## src/rtl/fetch_stage.sv

```systemverilog
// Instruction fetch stage: owns the fetch PC, issues credit-limited requests, buffers returns.
// Optional FETCH_PERF_CNT_EN adds pop and stall performance counters.
module fetch_stage #(
    parameter logic [31:0] RESET_PC   = 32'h0000_0000,
    parameter int unsigned FIFO_DEPTH = 2
) (
    input  logic        clk,
    input  logic        rst,
    output logic        imem_req,
    output logic [31:0] imem_addr,
    input  logic [31:0] imem_rdata,
    input  logic        redirect,
    input  logic [31:0] redirect_pc,
    output logic        inst_valid,
    input  logic        inst_ready,
    output logic [31:0] inst,
    output logic [31:0] inst_pc
`ifdef FETCH_PERF_CNT_EN
    ,
    output logic [31:0] perf_fetch_cnt,
    output logic [31:0] perf_stall_cnt
`endif
);

    localparam int unsigned PW = $clog2(FIFO_DEPTH);
    localparam int unsigned CW = PW + 1;
    localparam logic [CW-1:0] DEPTH_C = CW'(FIFO_DEPTH);

    logic [31:0]   pc_r;
    logic          inflight_r;
    logic [31:0]   inflight_pc_r;
    logic [31:0]   data_mem_r [FIFO_DEPTH];
    logic [31:0]   pc_mem_r   [FIFO_DEPTH];
    logic [PW-1:0] wr_ptr_r;
    logic [PW-1:0] rd_ptr_r;
    logic [CW-1:0] count_r;

    logic [CW-1:0] credit_s;
    logic          issue_s;
    logic          push_s;
    logic          valid_s;
    logic          pop_s;

    // Credits come only from registered occupancy, so a pop frees a slot one cycle later.
    assign credit_s = count_r + CW'(inflight_r);
    assign issue_s  = rst & ~redirect & (credit_s < DEPTH_C);
    // The response landing in a redirect cycle belongs to the old stream and is dropped.
    assign push_s   = inflight_r & ~redirect;
    assign valid_s  = (count_r != {CW{1'b0}}) & ~redirect;
    assign pop_s    = valid_s & inst_ready;

    assign imem_req   = issue_s;
    assign imem_addr  = pc_r;
    assign inst_valid = valid_s;
    assign inst       = data_mem_r[rd_ptr_r];
    assign inst_pc    = pc_mem_r[rd_ptr_r];

    // Fetch PC and single outstanding-request tracker.
    always_ff @(posedge clk or negedge rst) begin
        if (!rst) begin
            pc_r          <= RESET_PC;
            inflight_r    <= 1'b0;
            inflight_pc_r <= 32'h0000_0000;
        end else if (redirect) begin
            pc_r       <= redirect_pc & 32'hFFFF_FFFC;
            inflight_r <= 1'b0;
        end else if (issue_s) begin
            pc_r          <= pc_r + 32'd4;
            inflight_r    <= 1'b1;
            inflight_pc_r <= pc_r;
        end else begin
            inflight_r <= 1'b0;
        end
    end

    // Buffer pointers and occupancy; a redirect empties the buffer.
    always_ff @(posedge clk or negedge rst) begin
        if (!rst) begin
            wr_ptr_r <= {PW{1'b0}};
            rd_ptr_r <= {PW{1'b0}};
            count_r  <= {CW{1'b0}};
        end else if (redirect) begin
            wr_ptr_r <= {PW{1'b0}};
            rd_ptr_r <= {PW{1'b0}};
            count_r  <= {CW{1'b0}};
        end else begin
            if (push_s) begin
                wr_ptr_r <= wr_ptr_r + PW'(1);
            end
            if (pop_s) begin
                rd_ptr_r <= rd_ptr_r + PW'(1);
            end
            count_r <= count_r + CW'(push_s) - CW'(pop_s);
        end
    end

    // Buffer storage; cleared on reset so the head reads zero.
    always_ff @(posedge clk or negedge rst) begin
        if (!rst) begin
            for (int i = 0; i < FIFO_DEPTH; i++) begin
                data_mem_r[i] <= 32'h0000_0000;
                pc_mem_r[i]   <= 32'h0000_0000;
            end
        end else if (push_s) begin
            data_mem_r[wr_ptr_r] <= imem_rdata;
            pc_mem_r[wr_ptr_r]   <= inflight_pc_r;
        end
    end

`ifdef FETCH_PERF_CNT_EN
    logic [31:0] perf_fetch_r;
    logic [31:0] perf_stall_r;

    // Performance counters survive redirects; only reset clears them.
    always_ff @(posedge clk or negedge rst) begin
        if (!rst) begin
            perf_fetch_r <= 32'h0000_0000;
            perf_stall_r <= 32'h0000_0000;
        end else begin
            perf_fetch_r <= perf_fetch_r + 32'(pop_s);
            perf_stall_r <= perf_stall_r + 32'(valid_s & ~inst_ready);
        end
    end

    assign perf_fetch_cnt = perf_fetch_r;
    assign perf_stall_cnt = perf_stall_r;
`endif

endmodule

```

## config.mk

```make
export PLATFORM = ihp-sg13g2
export DESIGN_NAME = fetch_stage
export DESIGN_NICKNAME = d
export VERILOG_FILES = /design/src/rtl/fetch_stage.sv
export SDC_FILE = /design/constraint.sdc
export NUM_CORES = 1
export LEC_CHECK = 0
export ABC_AREA = 1
export BUFFER_PORTS_ARGS = -buffer_cell sg13g2_buf_2
export CORE_MARGIN = 20
export CORE_UTILIZATION = 36
export DETAILED_ROUTE_END_ITERATION = 8
export PLACE_DENSITY = 0.62
export SLEW_MARGIN = 20
export SYNTH_ARGS = -nofsm -noshare
export SYNTH_HDL_FRONTEND = slang
export SYNTH_SLANG_ARGS = --single-unit
```

## constraint.sdc

```tcl
create_clock -name clk -period 2.1 [get_ports clk]
set_input_delay 0.21 -clock clk [delete_from_list [all_inputs] [get_ports clk]]
set_output_delay 0.21 -clock clk [all_outputs]
set_load 0.01 [all_outputs]
```

Yosys cells after proc, flatten, opt, wreduce, memory -nomap -nowiden
Index checks and enable logic that the tools add are counted.
{ "totals": {"register_bits": 197} }
{ "classes": {"n_addsub": 6, "magnitude_cmp": 4, "mux": 19, "n_bitwise": 8, "n_reduce_logical": 6} }
{ "ops": {"columns": ["cell", "count"], "rows": [
  ["$mux 32", 9],
  ["$bwmux 64", 2],
  ["$add 32x3->32 const B", 1],
  ["$demux 32 s1", 1],
  ["$reduce_bool 2->1", 4],
  ["$mux 1", 6],
  ["$and 1x1->1", 5],
  ["$add 2x1->2", 2],
  ["$ge 2x2->1 const B", 2],
  ["$not 1->2", 2],
  ["$add 1x1->1 const B", 2],
  ["$lt 2x1->1 const B", 1],
  ["$lt 2x2->1 const B", 1],
  ["$mux 2", 1],
  ["$reduce_and 2->1", 1],
  ["$sub 2x1->2", 1],
  ["$logic_and 1x1->1", 1],
  ["$not 1->1", 1]
]} }

Longest topological paths before layout
Gate-level depths: netlist (run 1).
{ "logic_depth": {"word_depth": 6, "mapped_depth": 15, "mapped_depth_nobuf": 15} }

Worst setup path after synthesis (run 1)
Ideal clock, no wire load.
{ "synth_timing": {"path_kind": "register -> register", "startpoint": "reg pc_r[3] (netlist: imem_addr[3])", "endpoint": "reg pc_r[29] (netlist: imem_addr[29])", "setup_ns": 0.118, "arrival_ns": 2.278, "t_required_ns": 1.982, "setup_slack_ns": -0.296, "path_stages_with_launch": 16, "path_buffers": 0, "cell_sequence": "dfrbpq_1 nand2_2 nor3_2 nand4_1 nor3_2 nand4_1 nor3_2 nand4_1 nor3_2 nand4_1 nor3_2 nand3_1 nand2b_1 nand2_1 nand2_1 nand2_1"} }
{ "synth_between": {"elab_chain_len": 3} }
{ "synth_lines": {"columns": ["element", "line_no", "rtl"], "rows": [
  ["start, declared", "29", "logic [31:0] pc_r;"],
  ["start signal, assigned", "65", "pc_r <= redirect_pc & 32'hFFFF_FFFC;"],
  ["start signal, assigned", "68", "pc_r <= pc_r + 32'd4;"],
  ["$add 32x3->32", "68", null],
  ["$mux 32", "67", "end else if (issue_s) begin"],
  ["$mux 32", "64", "end else if (redirect) begin"]
]} }
Every way passes these cells. The select of a mux whose other input is x is not followed.
A chain may end at the register's enable or synchronous reset.

Final worst setup path (run 1)
Same ends and word-level chain as after synthesis.

==> flow_summary.json, run 1 <==
{
  "status": "complete, but fails checks",
  "violations": "max-fanout violations",
  "clockBufferDepth": 3,
  "port_buffers": 159,
  "fmax_mhz": 487.5,
  "slew_headroom_pct": 88.22,
  "cp_cell_sequence": "nand2_2 -> nor3_2 -> nand4_1 -> nor3_2 -> nand4_1 -> nor3_2 -> nand4_1 -> buf_2 -> nor3_2 -> nand4_1 -> nor3_2 -> nand3_1 -> nand2b_1 -> nand2_1 -> nand2_1 -> nand2_1",
  "netlist-cell-type-count": 24,
  "fin_area_um2": 18920,
  "synth_xor_area_share_pct": 0.9449,
  "place.gp.congestion": 0.5343,
  "powerDensity_nw_per_um2": 593.5,
  "detail_route.vias_per_cell": 5.798,
  "cap_violations": 0,
  "required_ns": 2.35,
  "startpoint_type": "register",
  "antenna_found_initial": 0,
  "period_share_pct": 97.69,
  "seq_power_share_pct": 56.3,
  "synth_compound_gate_area_share_pct": 12.86,
  "worstSetupEndpointType": "register",
  "critPathSlowestCell": "dfrbpq_2",
  "ys_seq_area_share_pct": 60.27,
  "wl_metal2_mm": 15.11,
  "critical_path_class": "reg -> reg",
  "fp.coreArea_um2": 41350,
  "combPwrFrac_pct": 13.6,
  "ant_nets": 0,
  "nets": 1228,
  "grt_pass1_wl_mm": 47.66,
  "cts_tree": "done",
  "route.metal3.wl_mm": 15.41,
  "io_pins": 166,
  "p_leak_nw": 1514,
  "synth_ff_type": "dfrbpq_1",
  "p_sw_share_pct": 19.71,
  "ir_drop_mv": 11.51,
  "cts_sinks": 189,
  "start_util_pct": 37.15,
  "drive_gt1_share_pct": 19.98,
  "crit_path_max_incr_delay_ns": 0.20,
  "synthMuxAreaShare_pct": 7.323,
  "metal4_length_um": 187,
  "fin_crit_ns": 2.051,
  "dp.final_hpwl_mm": 23.70,
  "die_x_um": 246.6,
  "crit_buf_inv": 1,
  "wl_mm": 30.71,
  "yosys_warnings": 1,
  "die_area_um2": 60800,
  "clk_latency_ns": 0.37,
  "grt_pass1_vias": 7338,
  "skew_ns": 0.005486,
  "cp.arrival_ns": 2.30,
  "synth-simple-area-share_pct": 12.44,
  "clkPwrFrac_pct": 30.0,
  "hp-class": "in -> reg",
  "htree_levels": 5,
  "drc": 0,
  "root_buffer": "buf_8",
  "place_area_um2": 17330,
  "power_switching_w": 0.002213,
  "dr_total_vias": 6732,
  "p_total_w": 0.01123,
  "finalSetupViolCount": 0,
  "wire_per_inst_um": 26.45,
  "avgSynthCellArea_um2": 17.60,
  "p_int_w": 0.009014,
  "die_y_um": 246.6,
  "synthCells": 873,
  "first_iter_violations": 277,
  "ys_ff_latch": 189,
  "grt_overflow": 0,
  "drv_fanout": 1,
  "cts_buffers": 49,
  "area_growth_pct": 23.16,
  "fp-row-count": 53,
  "mappedNetlistArea_um2": 15360,
  "cp_max_fo": 4,
  "synth_comb_area_leader": "compound AO/OA/AOI/OAI gates",
  "hold_viol_final": 0,
  "track_usage_pct": 6.675,
  "worst_pin_slew_ns": 0.2954,
  "path_clk_slew_ns": 0.03,
  "diodes": 0,
  "drt-pass1-iter-count": 4,
  "path_delay_family": "simple AND/OR/NAND/NOR gates",
  "cpMostUsedCell": "nor3_2",
  "rsz0062_at_grt": "true",
  "grt_max_degree": 17,
  "tap-cell-count": 0,
  "finalMaxSlewViolations": 0
}
-- synth_stat cells, types with 3 or more instances --
cell | number | share of area (%)
buf_1 | 52 | 2.5
nand2_1 | 188 | 8.9
buf_2 | 3 | 0.18
nand4_1 | 5 | 0.35
o21ai_1 | 170 | 10
dfrbpq_1 | 189 | 60
inv_1 | 97 | 3.4
a21oi_1 | 14 | 0.83
and2_1 | 3 | 0.18
a22oi_1 | 27 | 1.9
nand2b_1 | 4 | 0.24
mux2_1 | 62 | 7.3
xnor2_1 | 10 | 0.94
nor3_2 | 5 | 0.53
nand3_1 | 17 | 1.0
nor2_1 | 18 | 0.85
-- path summary, 6_finish.rpt --
check / cells after the start / slack, ns / startpoint / to
max: 16 / 0.05 / imem_addr[3] / imem_addr[29]
min: 3 / 0.03 / imem_rdata[2] / data_mem_r[2]
max reg2reg: 16 / 0.05 / imem_addr[3] / imem_addr[29]
min reg2reg: 2 / 0.29 / pc_mem_r[56] / pc_mem_r[56]
max in group asynchronous: 6 / 0.99 / rst / data_mem_r[40]
min in group asynchronous: 1 / 0.08 / rst / imem_addr[25]
-- logic make-up after synthesis --
kind of cell | count (synthesis)
xor gates and xnor gates | 10
and+or+nand+nor | 246
DFF | 189
buffers and inverters | 153
muxes | 62
AOI/OAI and AO/OA | 212
other | 1
-- area by class of cell --
| cell class | instances | area [um^2] |
|---|---|---|
| Timing Repair Buffer | 288 | 2406 |
| Clock inverter | 3 | 16.33 |
| Tie cell | 4 | 29.03 |
| Fill cell | 2467 | 22430 |
| Clock buffer | 49 | 1504 |
| Multi-Input combinational cell | 530 | 5160 |
| Sequential cell | 189 | 9266 |
| Inverter | 98 | 538.9 |
-- stage by stage --
step	hold WS (ns)	setup slack (ns)	TNS [ns]	util, %	instances
CTS	0.002825	0.02987	0	45.62	1154
finish	0.03009	0.04860	0	45.76	1161
detailed placement	0.2805	0.01938	0	41.92	1101
global route	0.002443	-0.2059	-0.9778	45.76	1161
global placement	0.2757	0.04575	0	41.92	1101
floorplan	0.2676	-0.2599	-1.283	-	876
-- metal layers --
metal	up-vias	global-route usage, %	part of all wire, %
Metal5	-	0	0
Metal4	0	0	0.61
Metal3	45	12.07	50
Metal2	3086	14.87	49
Metal1	3601	-	-
-- flip-flops by register name, summed over array words and instances, names as in the netlist --
register / count
wr_ptr_r: 1
rd_ptr_r: 1
data_mem_r: 64
imem_addr: 30
pc_mem_r: 60
count_r: 2
inflight_r: 1
inflight_pc_r: 30
-- placed cells by master (no fill, tap or decap), drive strengths merged --
| master | count |
|---|---|
| nand4 | 5 |
| nand3 | 17 |
| nor2 | 18 |
| nor2b | 1 |
| a21o | 1 |
| dfrbpq | 189 |
| and3 | 1 |
| nand2b | 4 |
| and2 | 3 |
| nor3 | 7 |
| tielo | 4 |
| inv | 101 |
| or2 | 1 |
| mux2 | 62 |
| o21ai | 170 |
| a22oi | 27 |
| buf | 337 |
| nand2 | 189 |
| a21oi | 14 |
| xnor2 | 10 |
-- worst min-delay path, cell delays in order --
cell     delay (ns)
buf_2          0.06
inv_1          0.04
o21ai_1        0.06
-- what timing repair did --
item / CTS / global route
resized for setup: 0 / 2
hold buffers: 0 / 0
endpoints found under the setup margin: 1 / 7
pin swaps: 0 / 2
setup buffers: 1 / 7
-- power by group through the flow --
stage,clock network (W),logic [W],registers (W)
2_1_floorplan,0,0.000889,0.00629
3_3_place_gp,0,0.00154,0.00635
3_5_place_dp,0,0.00156,0.00637
4_1_cts,0.00343,0.00157,0.00633
5_1_grt,0.00358,0.00174,0.00640
6_report,0.00337,0.00153,0.00633
Power figures use the tool's default switching activity.
==> inputs of run 2 (changes only) <==
--- a/config.mk
+++ b/config.mk
@@ -7,6 +7,7 @@
 export LEC_CHECK = 0
 export ABC_AREA = 1
 export BUFFER_PORTS_ARGS = -buffer_cell sg13g2_buf_2
+export CORE_ASPECT_RATIO = 1.25
 export CORE_MARGIN = 20
 export CORE_UTILIZATION = 36
 export DETAILED_ROUTE_END_ITERATION = 8
==> flow_summary.json, run 2 (synthesized netlist as in run 1, its figures left out) <==
{
  "finish.utilization_pct": 45.52,
  "violations": "max-fanout violations",
  "path_delay_family": "simple AND/OR/NAND/NOR gates",
  "r2r_slack_ns": 0.03,
  "p_sw_share_pct": 19.80,
  "cp.arrival_ns": 2.33,
  "drt-pass1-iter-count": 6,
  "die_area_um2": 60900,
  "first_iter_violations": 188,
  "hold_viol_final": 0,
  "drv_fanout": 1,
  "htree_levels": 5,
  "port_buffers": 159,
  "worstSetupEndpointType": "register",
  "cts_tree": "done",
  "drive_gt1_share_pct": 19.97,
  "io_pins": 166,
  "cts_buffers": 49,
  "p_leak_nw": 1539,
  "cts_sinks": 189,
  "power_switching_w": 0.002230,
  "detail_route.vias_per_cell": 5.799,
  "seq_power_share_pct": 56.1,
  "wire_per_inst_um": 25.92,
  "cap_violations": 0,
  "critPathSlowestCell": "dfrbpq_2",
  "fp-row-count": 60,
  "finalSetupViolCount": 0,
  "skew_ns": 0.003646,
  "grt_pass1_vias": 7375,
  "fin_crit_ns": 2.071,
  "drc": 0,
  "fin_tns_setup_ns": 0,
  "cp_max_fo": 4,
  "metal4_length_um": 192,
  "period_share_pct": 98.61,
  "place.gp.congestion": 0.5304,
  "path_clk_slew_ns": 0.03,
  "die_y_um": 271.0,
  "root_buffer": "buf_8",
  "route.metal3.wl_mm": 14.34,
  "status": "complete, but fails checks",
  "antenna_found_initial": 0,
  "p_int_w": 0.009032,
  "ir_drop_mv": 7.976,
  "powerDensity_nw_per_um2": 591.9,
  "nets": 1232,
  "regMostFlops": "data_mem_r",
  "clk_latency_ns": 0.37,
  "die_x_um": 224.8,
  "area_growth_pct": 23.87,
  "startpoint_type": "register",
  "clockBufferDepth": 3,
  "slew_headroom_pct": 85.60,
  "grt_overflow": 0,
  "diodes": 0,
  "final_common_cell": "nand2_1",
  "grt_pass1_wl_mm": 46.97,
  "fmax_mhz": 482.9,
  "crit_path_max_incr_delay_ns": 0.20,
  "track_usage_pct": 6.606,
  "dp.final_hpwl_mm": 23.15,
  "rsz0062_at_grt": "true",
  "critical_path_class": "reg -> reg",
  "start_util_pct": 36.75,
  "tap-cell-count": 0,
  "hp-class": "in -> reg",
  "required_ns": 2.36,
  "largest_register_ffs": 64,
  "combPwrFrac_pct": 13.7,
  "worst_pin_slew_ns": 0.3610,
  "finalMaxSlewViolations": 0,
  "ant_nets": 0,
  "whs_ns": 0.03092,
  "final_cell_mix": "nand2_1, dfrbpq_1, o21ai_1",
  "wl_mm": 30.25,
  "wl_metal2_mm": 15.71,
  "reg.largest.list": "data_mem_r (64), pc_mem_r (60)",
  "fp.coreArea_um2": 41800,
  "clkPwrFrac_pct": 30.2,
  "cp_cell_sequence": "nand2_2 -> nor3_2 -> nand4_1 -> buf_2 -> nor3_2 -> nand4_1 -> nor3_2 -> nand4_1 -> buf_2 -> nor3_2 -> nand4_1 -> nor3_2 -> nand3_1 -> nand2b_1 -> nand2_1 -> nand2_1 -> nand2_1",
  "cpMostUsedCell": "nor3_2",
  "crit_buf_inv": 2,
  "dr_total_vias": 6767,
  "grt_max_degree": 17
}
run 2: changes by cell type in the layout (fill, tap and decap cells not counted):
cell	change
dlygate4sd3_1	+3
buf_8	+3
buf_1	+1
nand2_1	+1
buf_4	-1
nand2_2	-1
run 2: timing repair:
item | 4_1_cts | 5_1_grt
endpoints found under the setup margin | 4 | 10
hold buffers | 0 | 3
hold endpoints to repair | 0 | 5
setup buffers | 9 | 6
resized for setup | 1 | 1
pin swaps | 4 | 6
run 2: per-stage QoR:
step	std cells	worst slack, ns	total power (W)	cell area [um^2]
2_1_floorplan	876	-0.2599	0.007182	15390
4_1_cts	1164	-0.002441	0.01136	18980
3_3_place_gp	1101	0.006146	0.007886	17370
5_1_grt	1167	-0.1976	0.01175	19030
3_5_place_dp	1101	-0.03301	0.007920	17370
6_report	1167	0.02924	0.01126	19030
run 2: path summary, 6_finish.rpt:
kind,endpoint,startpoint,cells past startpoint
worst min-delay path,data_mem_r[8],imem_rdata[8],3
min in group asynchronous,pc_mem_r[51],rst,1
worst min register to register,inflight_pc_r[26],inflight_pc_r[26],2
worst max register to register,imem_addr[29],imem_addr[3],17
max in group asynchronous,imem_addr[30],rst,5
worst max-delay path,imem_addr[29],imem_addr[3],17
run 2: layer usage:
metal   part of all wire (%)  vias to the layer above  GRT usage, %
Metal1                     -                     3611             -
Metal4                  0.63                        0             0
Metal3                    47                       28         11.25
Metal5                     0                        -             0
Metal2                    52                     3128         15.63
run 2: tightest hold or removal path, cell delays in order:
cell and delay (ns):
buf_2 0.06, inv_1 0.04, o21ai_1 0.06
run 2: area by class of cell:
type / instances / area [um^2]
repair buffers: 292 / 2504
multi-input cells: 530 / 5157
clock buffers: 51 / 1519
flip-flops and latches: 189 / 9266
tie cells: 4 / 29.03
fillers: 2501 / 22770
inverters: 98 / 538.9
clock inverters: 3 / 16.33
run 2: power by group through the flow:
stage / logic (W) / registers, W / clock network, W
final: 0.00154 / 0.00632 / 0.00340
after global routing: 0.00174 / 0.00639 / 0.00362
after CTS: 0.00156 / 0.00633 / 0.00346
after detailed placement: 0.00155 / 0.00637 / 0
after global placement: 0.00153 / 0.00635 / 0
after floorplan: 0.000889 / 0.00629 / 0
